**config.mk**
```make
export PLATFORM = asap7
export DESIGN_NAME = regfile_wr_arbiter
export DESIGN_NICKNAME = d
export VERILOG_FILES = /design/src/rtl/regfile_wr_arbiter.sv
export SDC_FILE = /design/constraint.sdc
export NUM_CORES = 1
export LEC_CHECK = 0
export ABC_CLOCK_PERIOD_IN_PS = 440
export BUFFER_PORTS_ARGS = -buffer_cell BUFx2_ASAP7_75t_R
export CORE_AREA = 3 3 16.6 16.8
export CORNER = BC
export DETAILED_ROUTE_END_ITERATION = 6
export DIE_AREA = 0 0 19.6 19.8
export HOLD_SLACK_MARGIN = 6.0
export PLACE_DENSITY = 0.67
export SYNTH_ARGS = -nofsm -noshare
export SYNTH_HDL_FRONTEND = slang
export SYNTH_SLANG_ARGS = --single-unit
```
**constraint.sdc**
```tcl
# times in ps, capacitances in fF
create_clock -name clk -period 440 [get_ports clk]
set_clock_uncertainty 5 [all_clocks]
set_input_delay 44 -clock clk [delete_from_list [all_inputs] [get_ports clk]]
set_output_delay 44 -clock clk [all_outputs]
set_load 2 [all_outputs]
```
**src/rtl/regfile_wr_arbiter.sv**
```systemverilog
// rtl/regfile_wr_arbiter.sv - two-requester write-port arbiter for regFile (optional round-robin: REGFILE_ARB_RR_EN)
module regfile_wr_arbiter #(
  parameter int AW = 5,
  parameter int DW = 32,
  parameter int CW = 16
) (
  input  logic          clk,
  input  logic          rstn,
  input  logic          req0_valid,
  input  logic [AW-1:0] req0_addr,
  input  logic [DW-1:0] req0_data,
  output logic          req0_ready,
  input  logic          req1_valid,
  input  logic [AW-1:0] req1_addr,
  input  logic [DW-1:0] req1_data,
  output logic          req1_ready,
  output logic [AW-1:0] Wadd,
  output logic [DW-1:0] Wdata,
  output logic          isWreg,
  output logic          busy,
  output logic [CW-1:0] commit_cnt
);

  logic          occ0, occ1;
  logic [AW-1:0] addr0, addr1;
  logic [DW-1:0] data0, data1;
  logic          last;
  logic          grant0, grant1;
  logic          tie_to0;
  logic [AW-1:0] gnt_addr;
  logic [DW-1:0] gnt_data;
  logic          acc0, acc1;

  // Tie-break selection: round-robin follows the last winner, fixed priority always favours requester 0
  always_comb begin
    tie_to0 = 1'b1;
`ifdef REGFILE_ARB_RR_EN
    tie_to0 = last;
`else
    // last keeps updating for visibility but never changes the outcome here
    tie_to0 = last | 1'b1;
`endif
  end

  // Grant one occupied slot and mux its contents toward the write port
  always_comb begin
    grant0   = 1'b0;
    grant1   = 1'b0;
    gnt_addr = addr0;
    gnt_data = data0;
    if (occ0 && occ1) begin
      grant0 = tie_to0;
      grant1 = !tie_to0;
    end else begin
      grant0 = occ0;
      grant1 = occ1;
    end
    if (grant1) begin
      gnt_addr = addr1;
      gnt_data = data1;
    end
  end

  assign req0_ready = rstn && (!occ0 || grant0);
  assign req1_ready = rstn && (!occ1 || grant1);
  assign acc0       = req0_valid && req0_ready;
  assign acc1       = req1_valid && req1_ready;
  assign busy       = occ0 || occ1 || isWreg;

  // Requester 0 holding slot: reload on accept (even while draining), clear when issued
  always_ff @(posedge clk) begin
    if (!rstn) begin
      occ0  <= 1'b0;
      addr0 <= '0;
      data0 <= '0;
    end else if (acc0) begin
      occ0  <= 1'b1;
      addr0 <= req0_addr;
      data0 <= req0_data;
    end else if (grant0) begin
      occ0  <= 1'b0;
    end
  end

  // Requester 1 holding slot: same behaviour as requester 0
  always_ff @(posedge clk) begin
    if (!rstn) begin
      occ1  <= 1'b0;
      addr1 <= '0;
      data1 <= '0;
    end else if (acc1) begin
      occ1  <= 1'b1;
      addr1 <= req1_addr;
      data1 <= req1_data;
    end else if (grant1) begin
      occ1  <= 1'b0;
    end
  end

  // Registered write port, x0 filter, winner pointer and commit counter
  always_ff @(posedge clk) begin
    if (!rstn) begin
      Wadd       <= '0;
      Wdata      <= '0;
      isWreg     <= 1'b0;
      last       <= 1'b1;
      commit_cnt <= '0;
    end else if (grant0 || grant1) begin
      Wadd   <= gnt_addr;
      Wdata  <= gnt_data;
      isWreg <= (gnt_addr != '0);
      last   <= grant1;
      if (gnt_addr != '0) begin
        commit_cnt <= commit_cnt + CW'(1);
      end
    end else begin
      isWreg <= 1'b0;
    end
  end

endmodule

```
* After elaboration in Yosys (flattened, before gate mapping) *
Index checks and enable logic that the tools add are counted.

cells by class
  shift-type cells = 0
  bitwise logic cells = 0
  reductions and logical operators = 17
  multipliers = 0
  muxes and demuxes = 8
  divide/modulo/power cells = 0
  $add $sub $neg = 1
  equality and inequality tests = 0
  $lt $le $gt $ge = 0

operators with widths
  operator                                                         count
  32-bit two-way mux                                               1
  16-bit by 1-bit adder with 16-bit output, second input constant  1
  1-bit two-way mux                                                6
  1-bit logical AND                                                5
  1-bit logical OR                                                 5
  5-bit two-way mux                                                1
  5-bit nonzero test                                               1
  2-bit AND reduction                                              2
  2-bit nonzero test                                               2
  1-bit zero test                                                  2

word-level totals
  output and inout port bits = 57
  memories kept = 0
  bits in writable memories = 0
  register bits = 130
  word-level logic and storage cells = 36
  bits in read-only memories = 0
  bits in latches = 0

* Logic depth before layout (Yosys ltp) *
Gate-level depths: netlist of the first run.

  depth in word-level cells = 6
  depth in mapped cells = 7

* Worst setup path before layout of the first run *
No wires, ideal clock.

  path type = register to register
  start = register occ0
  end = register commit_cnt[15]
  arrival = 190.1 ps
  path buffers = 2
  setup time = 15.2 ps
  data required time = 419.8 ps
  setup slack = 229.7 ps
  stages on the path, launching flop included = 8
  cell sequence = DFFHQNx1 INVx1 BUFx2 OAI21x1 AOI22x1 BUFx3 OAI21x1 AND3x2

between the ends
  cells in the longest elaborated chain, start to end = 5
  elaborated cells between the ends (all ways) = 7
  classes of those cells = 3 x mux; 4 x reduce/logical

ends and longest elaborated chain
  what                             line  source
  start, declared                  24    logic occ0, occ1;
  start signal, assigned           73    occ0 <= 1'b0;
  start signal, assigned           77    occ0 <= 1'b1;
  start signal, assigned           81    occ0 <= 1'b0;
  1-bit logical AND                51    if (occ0 && occ1) begin
  1-bit two-way mux                51
  5-bit two-way mux                58    if (grant1) begin
  5-bit nonzero test               113   if (gnt_addr != '0) begin
  2-bit AND reduction (no line) *  --
  end signal, assigned             114   commit_cnt <= commit_cnt + CW'(1);
  end, declared                    21    output logic [CW-1:0] commit_cnt

Mark *: on every way between the ends. The rest lies on a longest branch, timed or not.
A chain may end at the register's enable or synchronous reset.

* Worst setup path after layout of the first run *
  start = register occ1
  end = register commit_cnt[9]

between the ends
  cells in the longest elaborated chain, start to end = 5
  elaborated cells between the ends (all ways) = 7
  classes of those cells = 3 x mux; 4 x reduce/logical

ends and longest elaborated chain
  what                             line  source
  start, declared                  24
  start signal, assigned           88    occ1 <= 1'b0;
  start signal, assigned           92    occ1 <= 1'b1;
  start signal, assigned           96    occ1 <= 1'b0;
  1-bit logical AND                51
  1-bit two-way mux                51
  5-bit two-way mux                58
  5-bit nonzero test               113
  2-bit AND reduction (no line) *  --

Marks and branches as above.

==> impl_metrics.toml, run 1 <==
[outcome]
status = "completed"

[sta]
tightest_slew_ps = 304
fmax_mhz = 3420
layout_worst_path_cycle_share = 0.664
tns_ps = 0
slew_headroom = 0.0489
final_hold_viol_count = 0
drv_slew = 0
rsz0062_at_grt = "false"
setup_viol = 0
min_period_ps = 292
setup_ws_ps = 148
worst_hold_slack_ps = 9.34

[yosys]
synthAdderAreaFrac = 0
yosys.area_share.simple = 0.204
ys_ff_latch = 130
yosys.cell_count.top_type = "DFFHQNx1"
async_reset_ff_frac = 0
synth_area_leader_cell = "DFFHQNx1"
synth_seq_area_share = 0.465
synth_common_cells = "130 x DFFHQNx1, 93 x INVx1, 85 x OA211x2"
synth_top_area_frac = 0.465
synth_top_flop_cell = "DFFHQNx1"
synthesis.area_um2 = 81.5
yosys_warnings = 1
synth_compound_area_frac = 0.233
synth_nets = 722
synthCells = 644
syn_avg_cell_area_um2 = 0.126
ys_top_cells_by_area = "DFFHQNx1 47%, OA211x2 12%, NAND2x1 8.6%"
synth_comb_area_leader = "compound AO/OA/AOI/OAI gates"
yosysUniqueCellTypes = 23
synth_xor_area_frac = 0

[detailed_routing]
dr.pass1.iters = 4
drt_iter0_drc = 223
wirelength_mm = 2.01
viasPerCell = 6.40
vias = 6311
wire_per_inst_um = 2.04
drc_errors = 0
antenna_left = 0

[power_and_ir_drop]
power.leakage_nw = 66.9
powerDensity_nw_per_um2 = 11800
worst_ir_drop_vdd_mv = 3.67
power_mw = 1.25

[clock_network]
cts_buffers = 17
cts_sinks = 130
clk_latency_ps = 62
clockBufferDepth = 2
clk_transition_reported_paths_ps = 11
clockRootBuffer = "BUFx4"
ctsHtreeMaxLevel = 4
cts_setup_buffers = 0
tritoncts = "built"

[critical_path]
critPathArrivalTime_ps = 338
required_ps = 486
cpMostUsedCell = "OAI21x1"
critPathMaxFanout = 31
cp_top_family = "compound AO/OA/AOI/OAI gates"
criticalPathCategory = "flop to flop"
path_cells = "BUFx3 -> OAI21x1 -> AOI22x1 -> OAI21x1 -> OA211x2"
slowest_stage = "DFFHQNx2"
cp_num_buf_inv = 1
timing.critical_path.from_type = "flop"
critPathMaxStageDelay_ps = 71
crit_path_end_kind = "flop"
worstReg2RegEnd = "commit_cnt[9]$_SDFFE_PN0P_"
rr_worst_depth = 5
rrSetupSlack_ps = 148
r2r-start = "occ1$_SDFFE_PN0P_"

[global_routing]
grt_max_degree = 75
grt_pass1_wl_mm = 3.05
grt-ovfl-total = 0
grt_pass1_vias = 5973
track_usage = 0.0619

[worst_hold_path]
holdPathStages = 3
worstHoldPathType = "input port to flop"
min_from = "req0_data[28]"
holdPathEnd = "data0[28]$_SDFFE_PN0P_"

[placement]
post-place-ws_ps = 159
gp_congestion = 0.526
port_buffers = 134
dp_hpwl_mm = 1.38

[floorplan]
core_region_area_um2 = 183
io_pins = 135
die-area_um2 = 388
start_util = 0.445
die_w_um = 19.6
die_h_um = 19.8
placementRows = 50

[layout]
nFillCells = 917
antenna_cells = 0
syn2layout_area_growth_pct = 30.3
drive_above_1_share = 0.444
nets = 952

[flow_run]
drv_cap = 0
[layer usage]
metal | GRT usage | vias up | routed length (um)
M1 | - | 2599 | -
M2 | 0.123 | 3293 | 738
M3 | 0.112 | 327 | 883
M4 | 0.0412 | 92 | 252
M5 | 0.0301 | 0 | 140
M6 | 0 | 0 | 0
M7 | 0 | - | 0
[repair_timing]
item,CTS,global route
hold buffers,114,9
hold endpoints to repair,76,9
resized for setup,0,0
[where the power goes]
part	total, mW	internal [mW]	switching, mW
logic	0.171	0.0917	0.0798
clock network	0.578	0.391	0.188
registers	0.501	0.480	0.0206
total	1.25	0.963	0.288
[area by class of cell]
class	count	area [um2]	area share
Clock buffer	28	6.08	0.0573
Tap cell	100	2.92	0.0275
Inverter	93	4.10	0.0386
Timing Repair Buffer	263	19.3	0.182
Clock inverter	3	0.219	0.00206
Multi-Input combinational cell	369	35.6	0.335
Sequential cell	130	37.9	0.357
[worst register-to-register path: cells and delay by family, from the launching register on]
kind / cells / stage delay, ps
compound gates: 4 / 157
buf+inv: 1 / 49
flops: 1 / 71
[sequential cells by signal (all words and copies together), names as in the netlist]
name	cells
Wdata	32
data0	32
data1	32
commit_cnt	16
Wadd	5
addr0	5
addr1	5
isWreg	1
occ0	1
occ1	1
[logic make-up after synthesis]
| family | count (synthesis) |
|---|---|
| and+or+nand+nor | 187 |
| DFF | 130 |
| AOI/OAI and AO/OA | 182 |
| buffers and inverters | 145 |
[metrics by stage]
| stage | instance area (um2) | cells | utilization |
|---|---|---|---|
| after floorplan | 81.5 | 644 | - |
| after global placement | 90.8 | 832 | 0.496 |
| after detailed placement | 90.8 | 832 | 0.496 |
| after CTS | 105 | 977 | 0.576 |
| after global routing | 106 | 986 | 0.580 |
| final | 106 | 986 | 0.580 |
[worst max-delay path by stage]
stage | from | to | slack [ps] | cells after the start
final | occ1$_SDFFE_PN0P_ | commit_cnt[9]$_SDFFE_PN0P_ | 148 | 5
after floorplan | occ0$_SDFFE_PN0P_ | commit_cnt[15]$_SDFFE_PN0P_ | 230 | 7
after global routing | occ1$_SDFFE_PN0P_ | commit_cnt[9]$_SDFFE_PN0P_ | 138 | 5
after global placement | occ1$_SDFFE_PN0P_ | commit_cnt[15]$_SDFFE_PN0P_ | 163 | 5
after CTS | occ1$_SDFFE_PN0P_ | req1_ready | 158 | 3
after detailed placement | occ1$_SDFFE_PN0P_ | commit_cnt[15]$_SDFFE_PN0P_ | 159 | 5
[cells in the final DEF, fill, tap and decap left out, types with 3 or more instances in the layout]
| master | netlist | routed |
|---|---|---|
| NOR2x1 | 39 | 39 |
| INVx1 | 93 | 91 |
| BUFx3 | 1 | 5 |
| AND3x1 | 43 | 43 |
| INVx3 | 0 | 3 |
| OAI21x1 | 14 | 14 |
| AO21x1 | 79 | 79 |
| BUFx2 | 49 | 259 |
| OR5x1 | 3 | 3 |
| BUFx24 | 0 | 4 |
| DFFHQNx1 | 130 | 129 |
| OA211x2 | 85 | 85 |
| OR3x1 | 6 | 6 |
| OR4x1 | 6 | 6 |
| NAND2x1 | 80 | 80 |
| OR2x2 | 4 | 4 |
| AND2x2 | 3 | 3 |
| BUFx10 | 0 | 16 |
| BUFx4f | 1 | 3 |
No activity file was read; power rests on OpenSTA's default activity.
==> run 2, diff against run 1 <==
- ABC_CLOCK_PERIOD_IN_PS: 440 -> 250
- PLACE_DENSITY: 0.67 -> 0.7
- clock period: 440 -> 250 ps (I/O delays scaled with it)
==> run 2 against run 1 <==
Against the previous run:
- clock-buffer cell count is 3 higher
- largest power group is now sequential cells
- critical endpoint is now data1[3]$_SDFFE_PN0P_
- global-route usage is 0.25 points higher
- clock power is 49% higher
==> impl_metrics.toml, run 2 (synthesized netlist as in run 1, its figures left out) <==
[detailed_routing]
wirelength_mm = 2.13
drt_iter0_drc = 203
viasPerCell = 6.24
drc_errors = 0
vias = 6910
dr.pass1.iters = 4
wire_per_inst_um = 1.92
antenna_left = 0

[critical_path]
required_ps = 297
criticalPathCategory = "flop to flop"
critPathMaxFanout = 37
timing.critical_path.from_type = "flop"
critPathArrivalTime_ps = 288
crit_path_end_kind = "flop"

[sta]
tightest_slew_ps = 126
worst_hold_slack_ps = 7.94
slew_headroom = 0.608
tns_ps = 0
rsz0062_at_grt = "false"
fmax_mhz = 4140
final_hold_viol_count = 0
drv_slew = 0
layout_worst_path_cycle_share = 0.965
setup_viol = 0
min_period_ps = 241

[global_routing]
grt_pass1_vias = 6431
grt-ovfl-total = 0
grt_max_degree = 84
grt_pass1_wl_mm = 3.20
track_usage = 0.0644

[layout]
drive_above_1_share = 0.510
final_common_cell = "BUFx2"
antenna_cells = 0
nets = 1072
syn2layout_area_growth_pct = 40.1
final_area_um2 = 114
layout_common_cells = "377 x BUFx2, 129 x DFFHQNx1, 91 x INVx1"
largest_registers = "Wdata (32), data0 (32), data1 (32)"
multi_input_area_um2 = 35.6
regArea_um2 = 37.9
nFillCells = 913

[power_and_ir_drop]
seqPwrFrac = 0.421
p_int_mw = 1.60
worst_ir_drop_vdd_mv = 6.38
clock_power_share = 0.411
p_comb_frac = 0.168
netSwitchingPower_mw = 0.497
powerDensity_nw_per_um2 = 18300
p_sw_frac = 0.237
power.leakage_nw = 71.7

[clock_network]
clockRootBuffer = "BUFx4"
clk_transition_reported_paths_ps = 11
cts_buffers = 17
tritoncts = "built"
ctsHtreeMaxLevel = 4
clk_latency_ps = 62
clockBufferDepth = 2
cts_sinks = 130

[placement]
place_area_um2 = 91.5
port_buffers = 134
gp_congestion = 0.531
dp_hpwl_mm = 1.42

[worst_hold_path]
worstHoldPathType = "input port to flop"

[floorplan]
start_util = 0.445
die_h_um = 19.8
placementRows = 50
die_w_um = 19.6
core_region_area_um2 = 183
die-area_um2 = 388
io_pins = 135

[flow_run]
drv_cap = 0

[outcome]
status = "completed"
run 2: final cells by class:
type                    instances  area share
inverters                      93      0.0359
multi-input cells             369       0.312
clock buffers                  31      0.0456
well taps                     100      0.0256
flip-flops and latches        130       0.332
repair buffers                383       0.248
clock inverters                 1    0.000639
run 2: power groups by stage:
stage	Combinational, mW	Sequential (mW)	Clock, mW
3_3_place_gp	0.256	0.902	0
4_1_cts	0.327	0.881	0.866
2_1_floorplan	0.199	0.898	0
3_5_place_dp	0.260	0.902	0
5_1_grt	0.368	0.883	0.894
6_report	0.351	0.881	0.861
run 2: per-stage QoR:
step                      instances   util  setup WS (ps)  power, mW
after floorplan                 644      -           39.7       1.10
after global placement          838  0.500           30.7       1.16
after detailed placement        838  0.500           27.3       1.16
after CTS                      1047  0.600           18.8       2.07
after global routing           1107  0.624           2.27       2.15
final                          1107  0.624           8.65       2.09
run 2: worst paths after layout:
check | start | to | slack [ps] | cells after the start
worst max-delay path | occ1$_SDFFE_PN0P_ | data1[3]$_SDFFE_PN0P_ | 9 | 5
worst min-delay path | req1_data[18] | data1[18]$_SDFFE_PN0P_ | 8 | 5
worst max register to register | occ1$_SDFFE_PN0P_ | data1[3]$_SDFFE_PN0P_ | 9 | 5
worst min register to register | commit_cnt[15]$_SDFFE_PN0P_ | commit_cnt[15]$_SDFFE_PN0P_ | 44 | 2
run 2: per-layer routing:
layer  GRT usage  wire [um]  up-vias
M2         0.125        738     3621
M3         0.122        993      362
M5        0.0300        137        0
M1             -          -     2840
M7             0          0        -
M4        0.0402        261       87
M6             0          0        0
run 2: repair_timing:
item,in CTS,in global routing
gates resized for setup,0,0
hold buffers,177,60
setup buffers,0,0
endpoints found under the hold margin,76,26
run 2: critical path, stage by stage (launching register included):
cell and delay, ps:
DFFHQNx2 52, BUFx3 36, OA21x2 29, AND2x2 49, AO21x1 26, BUFx2 14
==> run 3, diff against run 2 <==
- CTS_BUF_LIST: default -> BUFx16f_ASAP7_75t_R
==> run 3 against run 2 <==
Against the previous run:
- die area did not move
- register-to-register slack improved by 9 ps
- cell count fell by 8.1%
- power rose by 4.5%
- critical path depth fell by 1
- routed wire length fell by 5.4%
- first-iteration DRC count fell by 22%
- clock-buffer cell count fell by 14
==> impl_metrics.toml, run 3 (synthesized netlist as in run 1, its figures left out) <==
[placement]
gp_congestion = 0.531
dp_hpwl_mm = 1.42
port_buffers = 134

[detailed_routing]
wirelength_mm = 2.02
drc_errors = 0
dr.pass1.iters = 4
wire_per_inst_um = 1.98
vias = 6498
viasPerCell = 6.39
antenna_left = 0
drt_iter0_drc = 159

[power_and_ir_drop]
worst_ir_drop_vdd_mv = 8.19
powerDensity_nw_per_um2 = 20200
clock_power_share = 0.453
p_comb_frac = 0.142
seqPwrFrac = 0.404
netSwitchingPower_mw = 0.535
p_int_mw = 1.65
p_sw_frac = 0.245
power_mw = 2.19
power.leakage_nw = 68.6

[clock_network]
clockRootBuffer = "BUFx16f"
clk_latency_ps = 50
clockBufferDepth = 2
cts_setup_buffers = 0
clk_transition_reported_paths_ps = 9
cts_sinks = 130
cts_buffers = 17
tritoncts = "built"
ctsHtreeMaxLevel = 4

[global_routing]
grt_pass1_wl_mm = 3.11
track_usage = 0.0625
grt-ovfl-total = 0
grt_pass1_vias = 6180
grt_max_degree = 84

[layout]
drive_above_1_share = 0.456
nFillCells = 927
largest_registers = "Wdata (32), data0 (32), data1 (32)"
syn2layout_area_growth_pct = 33.2
final_common_cell = "BUFx2"
antenna_cells = 0
nets = 982
layout_common_cells = "281 x BUFx2, 129 x DFFHQNx1, 97 x INVx1"

[floorplan]
die-area_um2 = 388
core_region_area_um2 = 183
die_h_um = 19.8
die_w_um = 19.6
start_util = 0.445
io_pins = 135
placementRows = 50

[sta]
min_period_ps = 233
rsz0062_at_grt = "false"
drv_slew = 0
layout_worst_path_cycle_share = 0.931
tns_ps = 0
tightest_slew_ps = 115
setup_viol = 0
slew_headroom = 0.640
final_hold_viol_count = 0
fmax_mhz = 4300

[critical_path]
crit_path_end_kind = "flop"
critPathMaxFanout = 37
criticalPathCategory = "flop to flop"
critPathArrivalTime_ps = 260
required_ps = 277
timing.critical_path.from_type = "flop"

[outcome]
status = "completed"

[worst_hold_path]
worstHoldPathType = "input port to flop"

[flow_run]
drv_cap = 0
run 3: what timing repair did:
item,CTS,global route
hold buffers,141,6
endpoints found under the hold margin,76,6
gates resized for setup,0,0
run 3: metal layers:
metal | share of wire | wire, um | global-route usage | vias up
M4 | 0.12 | 250 | 0.0376 | 87
M1 | - | - | - | 2660
M2 | 0.36 | 722 | 0.123 | 3405
M5 | 0.069 | 139 | 0.0313 | 0
M3 | 0.45 | 903 | 0.116 | 346
M7 | 0 | 0 | 0 | -
M6 | 0 | 0 | 0 | 0
run 3: worst max-delay path, stage by stage (launching register included):
cell and delay, ps:
DFFHQNx2 52, BUFx3 37, OA21x2 29, AND2x2 51, AO21x1 25
run 3: power groups by stage:
stage          Sequential, mW  Combinational [mW]  Clock, mW
2_1_floorplan           0.898               0.199          0
3_3_place_gp            0.902               0.256          0
3_5_place_dp            0.902               0.260          0
4_1_cts                 0.885               0.309      0.997
5_1_grt                 0.886               0.327       1.03
6_report                0.884               0.311      0.992
run 3: worst paths after layout:
check	slack, ps	endpoint	from	cells past startpoint
hold reg to reg	44	commit_cnt[15]$_SDFFE_PN0P_	commit_cnt[15]$_SDFFE_PN0P_	2
setup / recovery	17	data1[3]$_SDFFE_PN0P_	occ1$_SDFFE_PN0P_	4
setup reg to reg	17	data1[3]$_SDFFE_PN0P_	occ1$_SDFFE_PN0P_	4
hold / removal	8	data1[27]$_SDFFE_PN0P_	req1_data[27]	4
run 3: area by class of cell:
cell class / count / area [um2] / share of cell area
inverters: 93 / 4.10 / 0.0378
flip-flops and latches: 130 / 37.9 / 0.349
clock buffers: 17 / 5.45 / 0.0502
repair buffers: 293 / 21.8 / 0.201
multi-input cells: 369 / 35.6 / 0.328
clock inverters: 15 / 0.802 / 0.00739
well taps: 100 / 2.92 / 0.0269
run 3: through the flow:
step	worst slack [ps]	cells	utilization	cell area (um2)	hold WS, ps
finish	17.4	1017	0.593	109	7.65
global route	10.2	1017	0.593	109	6.51
CTS	27.3	1011	0.591	108	6.85
detailed placement	27.3	838	0.500	91.5	35.6
global placement	30.7	838	0.500	91.5	35.5
floorplan	39.7	644	-	81.5	22.2
